===== src/rtl/jk_bank_driver.sv =====
// jk_bank_driver: steers a bank of JK flip-flops to a requested target word.
// Each attempt drives J/K for exactly one clock, waits one clock for the
// bank to settle, then compares q_fb against the target. A mismatch
// triggers a bounded number of re-drives before the attempt is abandoned.
module jk_bank_driver #(
  parameter int WIDTH       = 4,
  parameter int MAX_RETRY   = 3,
  parameter int TOGGLE_MODE = 0,
  localparam int RW = (MAX_RETRY > 0) ? $clog2(MAX_RETRY + 1) : 1
) (
  input  logic             clk,
  input  logic             rst,
  input  logic             tgt_valid,
  input  logic [WIDTH-1:0] tgt_data,
  output logic             tgt_ready,
  input  logic [WIDTH-1:0] q_fb,
  output logic [WIDTH-1:0] j,
  output logic [WIDTH-1:0] k,
  output logic             busy,
  output logic             done,
  output logic             err,
  output logic [RW-1:0]    retries
);

  typedef enum logic [1:0] {
    IDLE   = 2'd0,
    DRIVE  = 2'd1,
    SETTLE = 2'd2
  } state_t;

  state_t           state_q, state_d;
  logic [WIDTH-1:0] tgt_q, tgt_d;
  logic [RW-1:0]    cnt_q, cnt_d;
  logic [WIDTH-1:0] j_q, j_d;
  logic [WIDTH-1:0] k_q, k_d;
  logic             done_q, done_d;
  logic             err_q, err_d;
  logic [RW-1:0]    retries_q, retries_d;

  // J input from the excitation table: only bits that must change get J=1
  // for a 0->1 move (or for any move in toggle mode).
  function automatic logic [WIDTH-1:0] exc_j(input logic [WIDTH-1:0] q,
                                             input logic [WIDTH-1:0] t);
    logic [WIDTH-1:0] chg;
    chg = q ^ t;
    if (TOGGLE_MODE != 0) return chg;
    return chg & t;
  endfunction

  // K input from the excitation table: 1->0 moves (or any move when toggling).
  function automatic logic [WIDTH-1:0] exc_k(input logic [WIDTH-1:0] q,
                                             input logic [WIDTH-1:0] t);
    logic [WIDTH-1:0] chg;
    chg = q ^ t;
    if (TOGGLE_MODE != 0) return chg;
    return chg & ~t;
  endfunction

  // Ready is gated by reset so no source can hand over a word mid-reset.
  assign tgt_ready = (state_q == IDLE) && rst;
  assign busy      = (state_q != IDLE);
  assign j         = j_q;
  assign k         = k_q;
  assign done      = done_q;
  assign err       = err_q;
  assign retries   = retries_q;

  // Next-state logic; J/K default to zero so they are live only in DRIVE.
  always_comb begin
    state_d   = state_q;
    tgt_d     = tgt_q;
    cnt_d     = cnt_q;
    j_d       = '0;
    k_d       = '0;
    done_d    = 1'b0;
    err_d     = 1'b0;
    retries_d = retries_q;
    case (state_q)
      IDLE: begin
        if (tgt_valid && tgt_ready) begin
          tgt_d   = tgt_data;
          j_d     = exc_j(q_fb, tgt_data);
          k_d     = exc_k(q_fb, tgt_data);
          cnt_d   = '0;
          state_d = DRIVE;
        end
      end
      DRIVE: begin
        state_d = SETTLE;
      end
      SETTLE: begin
        if (q_fb == tgt_q) begin
          state_d   = IDLE;
          done_d    = 1'b1;
          retries_d = cnt_q;
        end else if (cnt_q < RW'(MAX_RETRY)) begin
          cnt_d   = cnt_q + RW'(1);
          j_d     = exc_j(q_fb, tgt_q);
          k_d     = exc_k(q_fb, tgt_q);
          state_d = DRIVE;
        end else begin
          state_d   = IDLE;
          err_d     = 1'b1;
          retries_d = cnt_q;
        end
      end
      default: begin
        state_d = IDLE;
      end
    endcase
  end

  // State and output registers; reset abandons any transaction silently.
  always_ff @(posedge clk or negedge rst) begin
    if (!rst) begin
      state_q   <= IDLE;
      tgt_q     <= '0;
      cnt_q     <= '0;
      j_q       <= '0;
      k_q       <= '0;
      done_q    <= 1'b0;
      err_q     <= 1'b0;
      retries_q <= '0;
    end else begin
      state_q   <= state_d;
      tgt_q     <= tgt_d;
      cnt_q     <= cnt_d;
      j_q       <= j_d;
      k_q       <= k_d;
      done_q    <= done_d;
      err_q     <= err_d;
      retries_q <= retries_d;
    end
  end

endmodule


===== config.mk =====
export PLATFORM = ihp-sg13g2
export DESIGN_NAME = jk_bank_driver
export DESIGN_NICKNAME = d
export VERILOG_FILES = /design/src/rtl/jk_bank_driver.sv
export SDC_FILE = /design/constraint.sdc
export NUM_CORES = 1
export LEC_CHECK = 0
export ABC_CLOCK_PERIOD_IN_PS = 2600
export BUFFER_PORTS_ARGS = -buffer_cell sg13g2_buf_2
export CORE_AREA = 18 18 81 84
export CTS_CLUSTER_DIAMETER = 100
export CTS_CLUSTER_SIZE = 7
export DETAILED_ROUTE_END_ITERATION = 10
export DIE_AREA = 0 0 99 102
export GPL_TIMING_DRIVEN = 0
export PLACE_DENSITY_LB_ADDON = 0.08
export SYNTH_ARGS = -nofsm -noshare
export SYNTH_HDL_FRONTEND = slang
export SYNTH_SLANG_ARGS = --single-unit

===== constraint.sdc =====
create_clock -name clk -period 2.6 [get_ports clk]
set_clock_uncertainty 0.1 [all_clocks]
set_input_delay 0.26 -clock clk [delete_from_list [all_inputs] [get_ports clk]]
set_output_delay 0.26 -clock clk [all_outputs]
set_load 0.01 [all_outputs]

==> results_dict.tcl, run 1 <==
set metrics [dict create \
    synth_warnings 1 \
    grt_pass1_wl_mm 4.33 \
    pwr-share-seq_pct 65.6 \
    num_vias 697 \
    synth_top_area_share_pct 61.2 \
    ys_seq_area_share_pct 61.2 \
    cp-start-kind "primary input" \
    dieHeight_um 102 \
    diodes 0 \
    fin_util_pct 47.2 \
    p_int_mw 0.671 \
    drt_iter0_drc 28 \
    post_synth_and_or_nand_nor_area_fraction_pct 17.6 \
    layout_commonest_cell "buf_2" \
    worst_pin_slew_ns 0.312 \
    worstSetupEndpointType "flop" \
    syn_avg_cell_area_sq_um 17.8 \
    cts_root_buf "buf_2" \
    finalCritPeriodShare_pct 60.8 \
    synth_seq_cells 20 \
    fmax_ghz 0.632 \
    synthesis.area_sq_mm 0.00160 \
    rsz0062_at_grt "false" \
    crit_arrival_ns 1.54 \
    dp_slack_ns 0.818 \
    wl_mm 2.69 \
    synth_area_leader_cell "dfrbpq_1" \
    post-route-min-period_ns 1.58 \
    die-area_sq_mm 0.0101 \
    combinationalPowerShare_pct 23.1 \
    ys_types 17 \
    synth_area_leaders "dfrbpq_1, o21ai_1, nand2_1" \
    vdd.ir_drop.worst_uv 3450 \
    drt.antenna.violating_nets 0 \
    final_nets 136 \
    clock-sinks 20 \
    die_width_um 99 \
    slowest_delay_ns 0.26 \
    cp_slowest_cell "buf_1" \
    setup_viol 0 \
    ctsHtreeMaxLevel 2 \
    p_leak_nw 139 \
    max-cap-violations 0 \
    cts_tree "built" \
    cts_buffers 5 \
    portBuffers 24 \
    finalHoldViolations 0 \
    grt_max_degree 9 \
    crit_path_cell_trace "buf_2 > buf_1 > buf_1 > nand2_1 > nor2_1 > buf_2 > buf_1 > nand2_1 > a21oi_1" \
    pwr-share-clk_pct 11.3 \
    switching_share_pct 23.6 \
    drive_above_1_share_pct 27.6 \
    slew_headroom_pct 87.5 \
    layout_common_cells "buf_2, dfrbpq_1, inv_1" \
    hold_path.class "in -> reg" \
    clkTransAtPathRegs_ns 0.05 \
    status "completed" \
    tap_cells 0 \
    dp_hpwl_mm 2.06 \
    gp_congestion 0.490 \
    synth-compound-area-share_pct 12.7 \
    drc_errors 0 \
    criticalPathCategory "in -> reg" \
    cp_common_cell "buf_1" \
    initial_utilization_pct 40.0 \
    area_growth_syn_to_layout_pct 18.2 \
    core_sq_mm 0.00401 \
    cts-resized-gates 0 \
    postCtsSetupBuffers 0 \
    grt_pass1_vias 746 \
    clock_latency_ns 0.19 \
    grt.total_usage_pct 4.10 \
    hold_buffers 0 \
    syn_nets 101 \
    slew_viol_final 0 \
    p_per_area_mw_per_mm2 464 \
    synthXorXnorAreaFrac_pct 3.62 \
    routed_via_density 5.67 \
    clock_path_buffers 2 \
    syn_inst 90 \
    worstPathRequired_ns 2.56 \
    rows 17 \
    muxShareOfSynthArea_pct 0 \
    crit_fanout 8 \
    antenna_found_initial 0 \
    finalSetupTns_ns 0 \
    setup_ws_ns 1.02 \
    dr.pass1.iters 4 \
    synth_comb_area_leader "simple AND/OR/NAND/NOR gates" \
    drv_fanout 0 \
    grt_overflow 0 \
    wl_per_cell_um 21.9 \
    io_pins 25 \
    p_switching_mw 0.207 \
]
metal layers:
layer	vias up	routed length, um	track usage (%)
Metal5	-	0	0
Metal4	0	39	0
Metal3	8	1300	7.21
Metal2	316	1350	9.36
Metal1	373	-	-
state kept, by name (all words and copies together) (netlist names):
register,count
done,1
j,4
k,4
tgt_q,4
retries,2
state_q,2
err,1
cnt_q,2
power by group through the flow:
stage | Clock (mW) | Sequential, mW | Combinational, mW
floorplan | 0 | 0.585 | 0.124
global placement | 0 | 0.584 | 0.198
detailed placement | 0 | 0.584 | 0.205
CTS | 0.102 | 0.577 | 0.206
global route | 0.118 | 0.584 | 0.228
finish | 0.0989 | 0.577 | 0.203
stage by stage:
step,area (sq um),std cells,power (mW),hold WS [ns]
after floorplan,1600,90,0.708,0.164
after CTS,1890,123,0.886,0.0902
after global routing,1890,123,0.930,0.0729
after detailed placement,1850,118,0.789,0.192
final,1890,123,0.879,0.101
after global placement,1820,114,0.782,0.188
final cells by class:
class,instances,area (sq um)
plain buffers,1,9.07
fillers,246,2120
inverters,13,70.8
clock buffers,5,45.4
flip-flops and latches,20,980
repair buffers,28,247
multi-input cells,56,543
cells by family (layout without fill, tap and decap cells):
| group | after synthesis | after routing |
|---|---|---|
| and+or+nand+nor | 31 | 31 |
| AOI/OAI and AO/OA | 21 | 21 |
| DFF | 20 | 20 |
| buffers and inverters | 14 | 47 |
| xor gates and xnor gates | 4 | 4 |
synthesized netlist by cell type:
master / n
nor2b_1: 5
xor2_1: 4
nor2b_2: 2
nor3_1: 1
nand2b_2: 1
nand3b_1: 1
o21ai_1: 10
a221oi_1: 1
nor2_1: 5
or2_1: 4
nor4_2: 1
a22oi_1: 4
buf_2: 1
a21oi_1: 6
nand2_1: 11
dfrbpq_1: 20
inv_1: 13
final timing paths:
path | cells past startpoint | end | slack [ns] | from
worst max register to register | 6 | j[1] | 1.33 | state_q[1]
worst max-delay path | 9 | j[1] | 1.02 | rst
min in group asynchronous | 2 | tgt_q[1] | 0.39 | rst
worst min-delay path | 2 | j[2] | 0.10 | q_fb[2]
worst min register to register | 2 | retries[0] | 0.20 | retries[0]
max in group asynchronous | 3 | k[0] | 1.71 | rst
critical path: cells and delay by family:
| kind | cells | cell delay [ns] |
|---|---|---|
| AO/OA/AOI/OAI | 1 | 0.08 |
| AND/OR/NAND/NOR | 3 | 0.40 |
| buffers and inverters | 5 | 0.81 |
Note: power is estimated with default switching activity, not from simulation.
==> run 2, diff against run 1 <==
ABC_AREA = 1   (was not set)
ABC_CLOCK_PERIOD_IN_PS = 1500   (was 2600)
clock period = 1.5 ns   (was 2.6 ns; I/O delays follow)
==> run 2 against run 1 <==
Effect of this change: die area did not move; synthesized cell count increased by 6.7%; cell count rose by 8.9%; largest cell class unchanged; wire length rose by 14%; first-iteration DRC count is 7.1% lower; area after synthesis rose by 4.5%; critical path depth stayed put.
==> results_dict.tcl, run 2 <==
set metrics [dict create \
    status "completed" \
    cp-start-kind "primary input" \
    ys_types 19 \
    criticalPathCategory "in -> reg" \
    rows 17 \
    synth_warnings 1 \
    cts_buffers 5 \
    vdd.ir_drop.worst_uv 4110 \
    ys.flop_type "dfrbpq_1" \
    wl_per_cell_um 22.9 \
    grt_overflow 0 \
    grt.total_usage_pct 4.57 \
    cts_root_buf "buf_2" \
    synth_common_cells "dfrbpq_1, nand2_1, a21oi_1, nand2_2, o21ai_1" \
    synthesis.area_sq_mm 0.00167 \
    gp_congestion 0.471 \
    fin_util_pct 50.9 \
    hold_path.class "in -> reg" \
    setup_ws_ns 0.130 \
    critPathCapture "k[2]" \
    worstPathRequired_ns 1.45 \
    diodes 0 \
    dp_slack_ns -0.0850 \
    finalHoldViolations 0 \
    layout_common_cells "buf_2, dfrbpq_1, nand2_1" \
    ys_seq_area_share_pct 58.5 \
    syn_avg_cell_area_sq_um 17.4 \
    crit_start "rst" \
    synthMostInstantiatedCell "dfrbpq_1" \
    drt_iter0_drc 26 \
    clock-sinks 20 \
    layout_commonest_cell "buf_2" \
    synth_area_leaders "dfrbpq_1, nand2_2, nand2_1" \
    dr.pass1.iters 4 \
    placed_area_sq_mm 0.00193 \
    worstSetupEndpointType "flop" \
    syn_inst 96 \
    cts_tree "built" \
    synth_top_area_share_pct 58.5 \
    r2r_cells 8 \
    antenna_found_initial 0 \
    num_vias 719 \
    dieHeight_um 102 \
    slew_viol_final 0 \
    post-route-min-period_ns 1.37 \
    synth_seq_cells 20 \
    finalCritPeriodShare_pct 91.3 \
    drive_above_1_share_pct 36.6 \
    core_sq_mm 0.00401 \
    drc_errors 0 \
    area_growth_syn_to_layout_pct 21.8 \
    crit_arrival_ns 1.32 \
    die_width_um 99 \
    worst_pin_slew_ns 0.233 \
    worstReg2RegStart "state_q[0]" \
    tap_cells 0 \
    rrSetupSlack_ns 0.25 \
    design_area_sq_mm 0.00204 \
    dp_hpwl_mm 2.37 \
    grt_max_degree 9 \
    ctsHtreeMaxLevel 2 \
    rsz0062_at_grt "false" \
    p_leak_nw 131 \
    crit-reg2reg-capture "k[2]" \
    fmax_ghz 0.730 \
    multiInputGateArea_sq_um 593 \
    setup_viol 0 \
    crit_fanout 8 \
    p_per_area_mw_per_mm2 764 \
    portBuffers 24 \
    drt.antenna.violating_nets 0 \
    cts-resized-gates 0 \
    clock_path_buffers 2 \
    synth_area_leader_cell "dfrbpq_1" \
    slew_headroom_pct 90.7 \
    final_nets 147 \
    initial_utilization_pct 41.8 \
    wl_mm 3.06 \
    clock_latency_ns 0.19 \
    finalSetupTns_ns 0 \
    grt_pass1_wl_mm 4.69 \
    grt_pass1_vias 779 \
    io_pins 25 \
    clkTransAtPathRegs_ns 0.05 \
    drv_fanout 0 \
    syn_nets 107 \
    final.fill_count 246 \
    max-cap-violations 0 \
    routed_via_density 5.37 \
    die-area_sq_mm 0.0101 \
    register_area_sq_um 980 \
]
run 2: cell type report:
type / instances / area share [%]
Timing Repair Buffer: 33 / 15.7
Sequential cell: 20 / 48.0
Multi-Input combinational cell: 63 / 29.1
Inverter: 12 / 3.83
Buffer: 1 / 1.16
Clock buffer: 5 / 2.22
run 2: worst min path at each step:
stage / startpoint / to / slack [ns] / cells after the start
after floorplan: q_fb[0] / j[0] / 0.10 / 1
after global placement: state_q[1] / state_q[1] / 0.18 / 1
after detailed placement: state_q[1] / state_q[1] / 0.19 / 1
after CTS: q_fb[0] / j[0] / 0.009 / 2
after global routing: tgt_data[3] / tgt_q[3] / 0.02 / 3
final: tgt_data[2] / tgt_q[2] / 0.04 / 3
run 2: timing repair:
action,4_1_cts,5_1_grt
endpoints found under the setup margin,0,0
endpoints found under the hold margin,3,1
hold buffers,3,1
setup buffers,0,0
run 2: critical path, cell delays in order:
cell      delay (ns)
buf_2           0.05
buf_1           0.14
buf_1           0.23
nor2b_2         0.16
and2_2          0.14
buf_8           0.08
buf_1           0.17
nand3b_1        0.13
o21ai_1         0.06
run 2: cells by family after synthesis:
group,after synthesis,share of synthesized area [%]
xor+xnor,1,0.867
buf+inv,13,6.07
simple gates,45,25.4
flops,20,58.5
compound gates,17,9.21
run 2: power by group:
group	switching, mW	internal (mW)
clock	0.107	0.0663
sequential	0.0604	0.927
combinational	0.230	0.168
total	0.398	1.16
run 2: metal layers:
metal / up-vias / wire length (um) / track usage (%)
Metal2: 301 / 1600 / 11.0
Metal5: - / 0 / 0
Metal3: 12 / 1410 / 7.62
Metal1: 406 / - / -
Metal4: 0 / 54 / 0
run 2: metrics by stage:
| stage | total power, mW | instances | hold WS (ns) |
|---|---|---|---|
| 2_1_floorplan | 1.24 | 96 | 0.103 |
| 3_3_place_gp | 1.38 | 120 | 0.179 |
| 3_5_place_dp | 1.39 | 125 | 0.190 |
| 4_1_cts | 1.57 | 133 | 0.00946 |
| 5_1_grt | 1.65 | 134 | 0.0168 |
| 6_report | 1.56 | 134 | 0.0371 |
